`config.mk`:
```
export PLATFORM = asap7
export DESIGN_NAME = par2ser_lanes
export DESIGN_NICKNAME = d
export VERILOG_FILES = /design/src/rtl/par2ser_lanes_pkg.sv /design/src/rtl/par2ser_lanes_counter.sv /design/src/rtl/par2ser_lanes.sv
export SDC_FILE = /design/constraint.sdc
export NUM_CORES = 1
export LEC_CHECK = 0
export BUFFER_PORTS_ARGS = -buffer_cell BUFx4_ASAP7_75t_R
export CAP_MARGIN = 20
export CORE_ASPECT_RATIO = 1.5
export CORE_UTILIZATION = 40
export CORNER = BC
export CTS_CLUSTER_DIAMETER = 8
export DETAILED_ROUTE_END_ITERATION = 7
export HOLD_SLACK_MARGIN = 6.0
export SLEW_MARGIN = 20
export SYNTH_ARGS = -nofsm -noshare
export SYNTH_HDL_FRONTEND = slang
export SYNTH_HIERARCHICAL = 1
export SYNTH_MINIMUM_KEEP_SIZE = 0
export SYNTH_SLANG_ARGS = --single-unit
```
`constraint.sdc`:
```
# times in ps, capacitances in fF
create_clock -name clk -period 223 [get_ports clk]
set_clock_uncertainty 5 [all_clocks]
set_input_delay 11.15 -clock clk [delete_from_list [all_inputs] [get_ports clk]]
set_output_delay 11.15 -clock clk [all_outputs]
set_load 10 [all_outputs]
```
`src/rtl/par2ser_lanes_pkg.sv`:
```
// -----------------------------------------------------------------------------
// par2ser_lanes_pkg
// Shared helpers for the parallel-to-serial lane converter.
//   calc_cnt_w   : width of a slice counter for a given word/lane ratio,
//                  never narrower than one bit.
//   cur_action_e : what happens to the active shift slot on a clock edge.
// -----------------------------------------------------------------------------
package par2ser_lanes_pkg;

   function automatic int calc_cnt_w(input int ratio);
      return (ratio > 1) ? $clog2(ratio) : 1;
   endfunction

   typedef enum logic [1:0] {
      SLOT_HOLD      = 2'd0,
      SLOT_LOAD_DIN  = 2'd1,
      SLOT_LOAD_PEND = 2'd2,
      SLOT_DRAIN     = 2'd3
   } cur_action_e;

endpackage

```
`src/rtl/par2ser_lanes_counter.sv`:
```
// -----------------------------------------------------------------------------
// par2ser_lanes_counter
// Modulo-MODULUS up counter with enable; wraps to 0 after MODULUS-1.
// With MODULUS=1 the count is held at 0 and wrap is always high.
// Ports:
//   clk   - rising-edge clock
//   rst_n - asynchronous active-low reset, clears the count
//   en    - advance the count this cycle
//   cnt   - current count
//   wrap  - count is at its terminal value MODULUS-1
// -----------------------------------------------------------------------------
module par2ser_lanes_counter
   import par2ser_lanes_pkg::*;
#(
   parameter int MODULUS = 4,
   parameter int WIDTH   = calc_cnt_w(MODULUS)
) (
   input  logic             clk,
   input  logic             rst_n,
   input  logic             en,
   output logic [WIDTH-1:0] cnt,
   output logic             wrap
);

   logic [WIDTH-1:0] cnt_q;
   logic [WIDTH-1:0] cnt_d;

   assign wrap = (cnt_q == WIDTH'(MODULUS - 1));
   assign cnt  = cnt_q;

   // Advance on enable, folding back to zero at the terminal value.
   always_comb begin
      cnt_d = cnt_q;
      if (en) begin
         cnt_d = wrap ? '0 : cnt_q + WIDTH'(1);
      end
   end

   always_ff @(posedge clk or negedge rst_n) begin
      if (!rst_n) begin
         cnt_q <= '0;
      end else begin
         cnt_q <= cnt_d;
      end
   end

endmodule

```
`src/rtl/par2ser_lanes.sv`:
```
// -----------------------------------------------------------------------------
// par2ser_lanes
// Splits IN_WIDTH-bit words into RATIO = IN_WIDTH/OUT_WIDTH slices of
// OUT_WIDTH bits, one slice per downstream handshake, LSB or MSB slice first.
// Two word slots (active + pending) let the next word stream out with no
// bubble, while din_rdy comes straight from a flop.
// Ports:
//   clk       - rising-edge clock
//   rst_n     - asynchronous active-low reset
//   din       - parallel word from upstream
//   din_vld   - din is valid
//   din_rdy   - block can take din this cycle (registered)
//   dout      - current output slice
//   dout_vld  - dout is valid
//   dout_last - dout is the final slice of its word
//   dout_rdy  - downstream takes dout this cycle
// -----------------------------------------------------------------------------
module par2ser_lanes
   import par2ser_lanes_pkg::*;
#(
   parameter int IN_WIDTH  = 8,
   parameter int OUT_WIDTH = 1,
   parameter int LSB_FIRST = 1
) (
   input  logic                 clk,
   input  logic                 rst_n,
   input  logic [IN_WIDTH-1:0]  din,
   input  logic                 din_vld,
   output logic                 din_rdy,
   output logic [OUT_WIDTH-1:0] dout,
   output logic                 dout_vld,
   output logic                 dout_last,
   input  logic                 dout_rdy
);

   localparam int RATIO = IN_WIDTH / OUT_WIDTH;
   localparam int CNT_W = calc_cnt_w(RATIO);

   if ((IN_WIDTH % OUT_WIDTH) != 0) begin : g_width_check
      $error("par2ser_lanes: IN_WIDTH must be a multiple of OUT_WIDTH");
   end

   logic [IN_WIDTH-1:0] cur_q;
   logic [IN_WIDTH-1:0] cur_d;
   logic                cur_vld_q;
   logic                cur_vld_d;
   logic [IN_WIDTH-1:0] pend_q;
   logic [IN_WIDTH-1:0] pend_d;
   logic                pend_vld_q;
   logic                pend_vld_d;

   logic                wr;
   logic                rd;
   logic [CNT_W-1:0]    cnt;
   logic                cnt_wrap;
   logic [CNT_W-1:0]    slice_idx;
   int                  slice_off;
   cur_action_e         cur_action;

   assign din_rdy   = ~pend_vld_q;
   assign dout_vld  = cur_vld_q;
   assign dout_last = cur_vld_q & cnt_wrap;
   assign wr        = din_vld & din_rdy;
   assign rd        = cur_vld_q & dout_rdy;

   par2ser_lanes_counter #(
      .MODULUS (RATIO),
      .WIDTH   (CNT_W)
   ) counter (
      .clk   (clk),
      .rst_n (rst_n),
      .en    (rd),
      .cnt   (cnt),
      .wrap  (cnt_wrap)
   );

   // MSB-first walks the slices from the top down.
   always_comb begin
      slice_idx = cnt;
      if (LSB_FIRST == 0) begin
         slice_idx = CNT_W'(RATIO - 1) - cnt;
      end
      slice_off = int'(slice_idx) * OUT_WIDTH;
      dout      = cur_q[slice_off +: OUT_WIDTH];
   end

   // Decide the fate of both slots. A finishing word hands over to the
   // pending word first; only with pend empty can din land straight in cur.
   // pend is never full while cur is empty, so a wr with cur idle always
   // goes to cur.
   always_comb begin
      cur_action = SLOT_HOLD;
      pend_d     = pend_q;
      pend_vld_d = pend_vld_q;
      if (rd && dout_last) begin
         if (pend_vld_q) begin
            cur_action = SLOT_LOAD_PEND;
            pend_vld_d = 1'b0;
         end else if (wr) begin
            cur_action = SLOT_LOAD_DIN;
         end else begin
            cur_action = SLOT_DRAIN;
         end
      end else if (wr) begin
         if (!cur_vld_q) begin
            cur_action = SLOT_LOAD_DIN;
         end else begin
            pend_d     = din;
            pend_vld_d = 1'b1;
         end
      end
   end

   always_comb begin
      cur_d     = cur_q;
      cur_vld_d = cur_vld_q;
      case (cur_action)
         SLOT_LOAD_DIN: begin
            cur_d     = din;
            cur_vld_d = 1'b1;
         end
         SLOT_LOAD_PEND: begin
            cur_d     = pend_q;
            cur_vld_d = 1'b1;
         end
         SLOT_DRAIN: begin
            cur_vld_d = 1'b0;
         end
         default: begin
            cur_d     = cur_q;
            cur_vld_d = cur_vld_q;
         end
      endcase
   end

   always_ff @(posedge clk or negedge rst_n) begin
      if (!rst_n) begin
         cur_q      <= '0;
         cur_vld_q  <= 1'b0;
         pend_q     <= '0;
         pend_vld_q <= 1'b0;
      end else begin
         cur_q      <= cur_d;
         cur_vld_q  <= cur_vld_d;
         pend_q     <= pend_d;
         pend_vld_q <= pend_vld_d;
      end
   end

endmodule

```
==> results of run 1 <==
repair_timing:
action / 4_1_cts / 5_1_grt
gates cloned: 0 / 1
hold endpoints to repair: 39 / 0
gates resized for setup: 1 / 1
hold buffers: 21 / 0
endpoints found under the setup margin: 1 / 1
pin swaps: 0 / 0
registers in the layout (all words and copies together), names as in the netlist:
signal / flops
cur_q: 8
counter/cnt: 3
pend_vld_q: 1
pend_q: 8
dout_vld: 1
layout make-up:
type                            instances  area (µm²)  share of cell area, %
Sequential cell                        21        7.96                   35.4
Tap cell                               58        1.69                   7.53
Timing Repair inverter                  1      0.0437                  0.195
Timing Repair Buffer                   38        3.25                   14.5
Multi-Input combinational cell         71        7.32                   32.6
Tie cell                               21       0.919                   4.09
Inverter                               22       0.991                   4.41
Clock buffer                            4       0.292                   1.30
placed cells by master, fill, tap and decap left out, drive strengths merged:
cell,instances
OR3,4
NOR2,1
INV,23
NAND2,14
OR4,9
AO21,3
AOI21,8
BUF,42
TIEHI,21
OAI21,1
OA211,12
AND2,7
DFFASRHQN,21
OA21,10
XNOR2,2
through the flow:
step	worst slack [ps]	hold slack, ps	util (%)	instance area, µm²
after floorplan	24.1	-10.8	-	17.8
after global placement	27.0	15.1	49.6	20.6
after detailed placement	25.0	14.5	49.6	20.6
after CTS	2.06	9.33	54.1	22.4
after global routing	3.29	10.9	54.2	22.5
final	8.95	10.4	54.2	22.5
cells in the mapped netlist (all sizes together):
master,count
DFFASRHQN,21
AND2,7
NOR2,1
OA21,10
OAI21,1
TIEHI,2
OR3,4
XNOR2,2
INV,22
AOI21,8
AO21,3
OR4,9
BUF,5
OA211,12
NAND2,14
how the worst min path moves through the flow:
stage                        start                    endpoint  cells past startpoint
after floorplan              rst_n  counter/cnt[0]$_DFFE_PN0P_                      0
after global placement       rst_n        cur_q[6]$_DFFE_PN0P_                      1
after detailed placement     rst_n        cur_q[5]$_DFFE_PN0P_                      1
after CTS                 dout_rdy        dout_vld$_DFFE_PN0P_                      4
after global routing      dout_rdy        dout_vld$_DFFE_PN0P_                      4
final                     dout_rdy        dout_vld$_DFFE_PN0P_                      4
routing by layer:
layer | track usage (%) | share of wire (%) | vias to the layer above | wire (µm)
M1 | - | - | 493 | -
M2 | 10.5 | 35 | 682 | 100
M3 | 11.8 | 56 | 45 | 161
M4 | 1.60 | 5.6 | 13 | 16
M5 | 1.70 | 3.1 | 0 | 9
M6 | 0 | 0 | 0 | 0
M7 | 0 | 0 | - | 0
power by group:
part | internal [mW] | switching, mW
Sequential | 0.252 | 0.0697
Combinational | 0.214 | 0.223
Clock | 0.0241 | 0.0419
critical path: stages, from the launching register on:
cell	delay, ps
DFFASRHQNx1	55
INVx2	19
NAND2x1	7
OA211x2	27
OR3x1	20
AND2x2	15
BUFx4f	18
kinds of logic (layout without fill, tap and decap cells):
kind of cell           Yosys count  after routing
AND/OR/NAND/NOR                 35             35
flip-flops                      21             21
XOR/XNOR                         2              2
AO/OA/AOI/OAI                   34             34
other                            2             21
buffers and inverters           27             65
==> flow_metrics.py, run 1 <==
metrics = {
    "global_route": {
        "overflow": 0,
        "grt_max_degree": 22,
        "grt_usage_pct": 5.30,
        "grt_pass1_wl_um": 508,
        "first_global_vias": 1244,
    },
    "layout": {
        "nets": 191,
        "drive_above_1_share_pct": 41.6,
        "final_cell_count_no_fill": 236,
        "n_antenna_cell": 0,
        "final.fill_count": 251,
        "area_growth_pct": 32.0,
    },
    "floorplanning": {
        "rows": 29,
        "core_area_um2": 41.4,
        "io_pins": 16,
        "die_area_um2": 73.2,
        "die_w_um": 7.33,
        "start_util_pct": 41.1,
        "dieHeight_um": 9.99,
    },
    "worst_setup_path": {
        "critPathCaptureType": "output port",
        "r2r_slack_ps": 18,
        "cp.arrival_ps": 198,
        "worstSetupPathType": "reg -> out",
        "cp-startpoint": "counter/cnt[1]$_DFFE_PN0P_",
        "crit_end": "dout",
        "required_ps": 207,
        "worstReg2RegEnd": "pend_q[5]$_DFFE_PN0P_",
        "crit_fanout": 5,
        "r2r_cells": 7,
        "r2r-start": "counter/cnt[0]$_DFFE_PN0P_",
        "start_kind": "flop",
    },
    "synth": {
        "synth.avg_cell_area_um2": 0.141,
        "syn_area_um2": 17.0,
        "synth_comb_area_leader": "compound AO/OA/AOI/OAI gates",
        "ys_ff_latch": 21,
        "ys_warn_count": 33,
        "synth_adder_area_share_pct": 0,
        "synth_top_area_share_pct": 46.8,
        "ys_top_cells_by_area": "DFFASRHQNx1 47%, OA211x2 8.2%, NAND2x1 7.2%",
        "ys_seq_area_share_pct": 46.8,
        "synth_cell_types": 21,
        "synth-simple-area-share_pct": 19.1,
        "synth_compound_area_share_pct": 21.9,
        "synth_xor_area_share_pct": 1.97,
        "yosysTopAreaCell": "DFFASRHQNx1",
        "synthCells": 121,
    },
    "cts": {
        "ctsHtreeMaxLevel": 1,
        "cts_tree": "built",
        "cts.sinks": 21,
        "clk_pin_slew_ps": 26,
        "cts_buffers": 3,
        "cts_max_path_buffers": 2,
        "cts_root_buf": "BUFx2",
        "post-cts-setup-buffer-count": 0,
        "clk_latency_ps": 34,
    },
    "placement": {
        "hpwl_um": 220,
        "portBuffers": 15,
        "dp_cells": 210,
        "gp_congestion": 0.511,
    },
    "detailed_routing": {
        "routed_wl_um": 287,
        "vias": 1233,
        "first_pass_iters": 4,
        "antenna_left": 0,
        "drc_errors": 0,
        "via_per_inst": 5.22,
        "drtIter0Drc": 28,
        "avgRoutedWirePerCell_um": 1.22,
    },
    "timing": {
        "relSlewSlack_pct": 77.9,
        "tightest_slew_ps": 70.7,
        "finalCritPeriodShare_pct": 96.0,
        "maxSlewViolCount": 0,
        "final.min_clock_period_ps": 214,
        "finalHoldViolCount": 0,
        "setup_viol": 0,
        "finalSetupTns_ps": 0,
        "grt_setup_unrepaired": "no",
        "max_freq_ghz": 4.67,
    },
    "outcome": {
        "outcome": "finished clean",
    },
    "power_and_ir_drop": {
        "p_per_area_nw_per_um2": 36700,
        "ir_worst_vdd_mv": 14.5,
        "total_leakage_power_nw": 11.1,
        "fin_total_pwr_mw": 0.824,
    },
    "hold_path": {
        "hp-class": "in -> reg",
    },
    "run": {
        "drv_cap": 0,
    },
}
(Power assumes the default switching activity.)
==> run 2: changes to the inputs <==
CTS_CLUSTER_DIAMETER = not set   (was 8)
CTS_CLUSTER_SIZE = 40   (was not set)
PLACE_DENSITY = 0.57   (was not set)
==> run 2 against run 1 <==
Net effect:
- register-to-register slack better by 2 ps
- die area unchanged
- global-route usage down 0.079 points
- sequential power about the same
- via count down 4.9%
- sequential share of layout area unchanged
- largest power group unchanged
==> flow_metrics.py, run 2 (same netlist as run 1, synthesis figures left out) <==
metrics = {
    "timing": {
        "finalHoldViolCount": 0,
        "relSlewSlack_pct": 77.9,
        "final.min_clock_period_ps": 214,
        "hold_slack_ps": 10.4,
        "max_freq_ghz": 4.66,
        "finalCritPeriodShare_pct": 96.1,
        "tightest_slew_ps": 70.7,
        "setup_viol": 0,
        "finalSetupTns_ps": 0,
        "grt_setup_unrepaired": "no",
        "maxSlewViolCount": 0,
    },
    "global_route": {
        "grt.m4_usage_pct": 1.54,
        "m3_usage_pct": 11.4,
        "grt_max_degree": 22,
        "grt_pass1_wl_um": 492,
        "overflow": 0,
        "first_global_vias": 1217,
        "busiest_layer": "M3",
        "grt_usage_pct": 5.22,
        "grt_use_m2_pct": 10.4,
    },
    "layout": {
        "ff_latch_area_um2": 7.96,
        "final_common_cell": "BUFx2",
        "drive_above_1_share_pct": 41.6,
        "area_growth_pct": 32.0,
        "final.fill_count": 270,
        "final_cell_mix": "25 x BUFx2, 21 x INVx1, 21 x DFFASRHQNx1, 21 x TIEHIx1",
        "multi_input_area_um2": 7.32,
        "n_antenna_cell": 0,
        "nets": 191,
    },
    "power_and_ir_drop": {
        "p_per_area_nw_per_um2": 36700,
        "ir_worst_vdd_mv": 11.5,
        "total_leakage_power_nw": 11.1,
    },
    "worst_setup_path": {
        "worstSetupPathType": "reg -> out",
        "crit_fanout": 5,
        "cp.arrival_ps": 198,
        "worstReg2RegEnd": "cur_q[6]$_DFFE_PN0P_",
        "r2r-start": "counter/cnt[1]$_DFFE_PN0P_",
        "cp-startpoint": "counter/cnt[1]$_DFFE_PN0P_",
        "r2r_cells": 6,
        "required_ps": 207,
        "critPathCaptureType": "output port",
        "start_kind": "flop",
        "r2r_slack_ps": 19,
    },
    "floorplanning": {
        "rows": 29,
        "die_w_um": 7.33,
        "dieHeight_um": 9.99,
        "start_util_pct": 41.1,
        "die_area_um2": 73.2,
        "io_pins": 16,
        "core_area_um2": 41.4,
    },
    "hold_path": {
        "worstHoldStart": "dout_rdy",
        "hp-class": "in -> reg",
        "min_path_cells": 4,
        "min_delay_worst_endpoint": "dout_vld$_DFFE_PN0P_",
    },
    "cts": {
        "cts.sinks": 21,
        "clk_pin_slew_ps": 26,
        "cts_root_buf": "BUFx2",
        "cts_buffers": 3,
        "clk_latency_ps": 34,
        "post-cts-setup-buffer-count": 0,
        "ctsHtreeMaxLevel": 1,
        "cts_tree": "built",
        "cts_max_path_buffers": 2,
    },
    "placement": {
        "hpwl_um": 216,
        "portBuffers": 15,
        "gp_congestion": 0.502,
    },
    "run": {
        "drv_cap": 0,
    },
    "detailed_routing": {
        "drtIter0Drc": 16,
        "via_per_inst": 4.97,
        "first_pass_iters": 2,
        "antenna_left": 0,
        "avgRoutedWirePerCell_um": 1.21,
        "routed_wl_um": 285,
        "vias": 1172,
        "drc_errors": 0,
    },
    "outcome": {
        "outcome": "finished clean",
    },
}
## run 2: power by group
part / internal, mW / switching [mW]
registers: 0.252 / 0.0705
clock network: 0.0241 / 0.0428
logic: 0.214 / 0.221
total: 0.490 / 0.334
## run 2: final cells by class
| type | count | share of cell area (%) |
|---|---|---|
| flip-flops and latches | 21 | 35.4 |
| tie cells | 21 | 4.09 |
| multi-input cells | 71 | 32.6 |
| repair inverters | 1 | 0.195 |
| well taps | 58 | 7.53 |
| clock buffers | 4 | 1.30 |
| inverters | 22 | 4.41 |
| repair buffers | 38 | 14.5 |
## run 2: stage by stage
| stage | setup slack [ps] | utilization (%) | area, µm² | total power, mW | std cells |
|---|---|---|---|---|---|
| after floorplan | 24.1 | - | 17.8 | 0.699 | 140 |
| after global placement | 26.7 | 49.6 | 20.6 | 0.747 | 210 |
| after CTS | 2.41 | 54.1 | 22.4 | 0.824 | 235 |
| after global routing | 2.18 | 54.2 | 22.5 | 0.855 | 236 |
| after detailed placement | 25.4 | 49.6 | 20.6 | 0.750 | 210 |
| final | 8.62 | 54.2 | 22.5 | 0.824 | 236 |
## run 2: timing repair
| item | CTS | global route |
|---|---|---|
| hold buffers | 21 | 0 |
| endpoints found under the hold margin | 39 | 0 |
| gates cloned | 0 | 1 |
| setup endpoints to repair | 1 | 1 |
| gates resized for setup | 1 | 1 |
## run 2: how the worst max path moves through the flow
stage | end | slack, ps | depth (start not counted)
4_1_cts | dout | 2 | 6
6_report | dout | 9 | 6
3_5_place_dp | pend_q[5]$_DFFE_PN0P_ | 25 | 7
5_1_grt | dout | 2 | 6
2_1_floorplan | cur_q[0]$_DFFE_PN0P_ | 24 | 5
3_3_place_gp | pend_q[6]$_DFFE_PN0P_ | 27 | 7
## run 2: per-layer routing
layer / up-vias / wire length, µm
M1: 492 / -
M2: 640 / 102
M3: 30 / 164
M4: 10 / 12
M5: 0 / 7
M6: 0 / 0
M7: - / 0
## run 2: critical path: stages, from the launching register on
cell and delay, ps:
DFFASRHQNx1 56, INVx2 19, NAND2x1 7, OA211x2 27, OR3x1 20, AND2x2 15, BUFx4f 18
==> run 3: changes to the inputs <==
CORE_ASPECT_RATIO = 0.5   (was 1.5)
==> run 3 against run 2 <==
Net effect:
- non-clock buffer count grew 1
- routed wire length up 5.3%
- total power is 0.77% higher
- fmax up 0.83%
- clock-buffer cell count unchanged
- critical endpoint unchanged
- highest routed layer unchanged
==> flow_metrics.py, run 3 (same netlist as run 1, synthesis figures left out) <==
metrics = {
    "outcome": {
        "outcome": "finished clean",
    },
    "timing": {
        "max_freq_ghz": 4.70,
        "finalCritPeriodShare_pct": 95.3,
        "setup_viol": 0,
        "finalSetupTns_ps": 0,
        "maxSlewViolCount": 0,
        "final.min_clock_period_ps": 213,
        "grt_setup_unrepaired": "no",
        "relSlewSlack_pct": 77.0,
        "tightest_slew_ps": 73.5,
        "finalHoldViolCount": 0,
        "setup_slack_ps": 10.4,
    },
    "placement": {
        "dpl-instance-area_um2": 19.9,
        "hpwl_um": 222,
        "gp_congestion": 0.542,
        "place_ws_ps": 32.8,
        "portBuffers": 15,
        "dp_cells": 185,
    },
    "floorplanning": {
        "io_pins": 16,
        "die_w_um": 11.2,
        "start_util_pct": 42.9,
        "die_area_um2": 74.2,
        "dieHeight_um": 6.61,
        "rows": 16,
        "core_area_um2": 39.7,
    },
    "global_route": {
        "first_global_vias": 1176,
        "overflow": 0,
        "grt_pass1_wl_um": 523,
        "grt_max_degree": 22,
        "grt_usage_pct": 5.57,
    },
    "hold_path": {
        "hp-class": "in -> reg",
    },
    "cts": {
        "clk_latency_ps": 34,
        "cts_root_buf": "BUFx2",
        "ctsHtreeMaxLevel": 1,
        "cts.sinks": 21,
        "cts_buffers": 3,
        "post-cts-setup-buffer-count": 0,
        "clk_pin_slew_ps": 25,
        "cts_tree": "built",
        "cts_max_path_buffers": 2,
    },
    "power_and_ir_drop": {
        "total_leakage_power_nw": 11.2,
        "p_per_area_nw_per_um2": 38100,
        "ir_worst_vdd_mv": 9.57,
    },
    "layout": {
        "area_growth_pct": 28.1,
        "final_cell_count_no_fill": 211,
        "drive_above_1_share_pct": 41.9,
        "final_common_cell": "BUFx2",
        "nets": 192,
        "final.fill_count": 244,
        "multi_input_area_um2": 7.32,
        "ff_latch_area_um2": 7.96,
        "final_cell_mix": "25 x BUFx2, 21 x INVx1, 21 x DFFASRHQNx1, 21 x TIEHIx1",
        "n_antenna_cell": 0,
        "fin_area_um2": 21.8,
    },
    "detailed_routing": {
        "drc_errors": 0,
        "avgRoutedWirePerCell_um": 1.42,
        "routed_wl_um": 300,
        "antenna_left": 0,
        "vias": 1232,
        "first_pass_iters": 2,
        "via_per_inst": 5.84,
        "drtIter0Drc": 30,
    },
    "worst_setup_path": {
        "cp.arrival_ps": 196,
        "worstSetupPathType": "reg -> out",
        "critPathCaptureType": "output port",
        "required_ps": 207,
        "start_kind": "flop",
        "crit_fanout": 5,
    },
    "run": {
        "drv_cap": 0,
    },
}
[run 3: area by class of cell]
| class | count | area share (%) |
|---|---|---|
| clock buffer | 4 | 1.34 |
| timing repair inverter | 1 | 0.201 |
| tap | 32 | 4.28 |
| multi-input combinational | 71 | 33.6 |
| sequential | 21 | 36.5 |
| timing repair buffer | 39 | 15.3 |
| inverter | 22 | 4.55 |
| tie | 21 | 4.21 |
[run 3: what timing repair did]
item	CTS	global route
hold buffers	21	0
resized for setup	1	1
endpoints found under the hold margin	39	0
setup endpoints to repair	1	1
pin swaps	0	0
cloned	0	1
[run 3: worst paths after layout]
check	startpoint	endpoint	slack, ps	cells past startpoint
setup / recovery	counter/cnt[1]$_DFFE_PN0P_	dout	10	6
hold / removal	dout_rdy	dout_vld$_DFFE_PN0P_	10	4
setup reg to reg	counter/cnt[1]$_DFFE_PN0P_	pend_q[4]$_DFFE_PN0P_	20	7
hold reg to reg	cur_q[4]$_DFFE_PN0P_	cur_q[4]$_DFFE_PN0P_	36	1
max in group asynchronous	rst_n	counter/cnt[0]$_DFFE_PN0P_	180	4
min in group asynchronous	rst_n	pend_q[2]$_DFFE_PN0P_	15	4
[run 3: power breakdown]
| part | switching [mW] | total [mW] | internal [mW] |
|---|---|---|---|
| sequential | 0.0649 | 0.317 | 0.252 |
| clock | 0.0420 | 0.0661 | 0.0240 |
| combinational | 0.229 | 0.447 | 0.218 |
| total | 0.336 | 0.830 | 0.494 |
[run 3: metrics by stage]
stage	hold slack, ps	power (mW)	utilization (%)
floorplan	-10.8	0.699	-
CTS	9.54	0.832	54.8
global route	8.85	0.864	55.0
finish	9.83	0.830	55.0
global placement	14.9	0.756	50.2
detailed placement	14.8	0.758	50.2
[run 3: layer usage]
| metal | track usage (%) | routed length, µm | up-vias |
|---|---|---|---|
| M5 | 1.02 | 9 | 0 |
| M3 | 9.34 | 124 | 54 |
| M7 | 0 | 0 | - |
| M6 | 0 | 0 | 0 |
| M2 | 14.1 | 142 | 672 |
| M1 | - | - | 495 |
| M4 | 2.90 | 25 | 11 |
[run 3: worst max-delay path, cell delays in order (launching register included)]
cell and delay (ps):
DFFASRHQNx1 55, INVx2 18, NAND2x1 7, OA211x2 27, OR3x1 20, AND2x2 15, BUFx4f 18
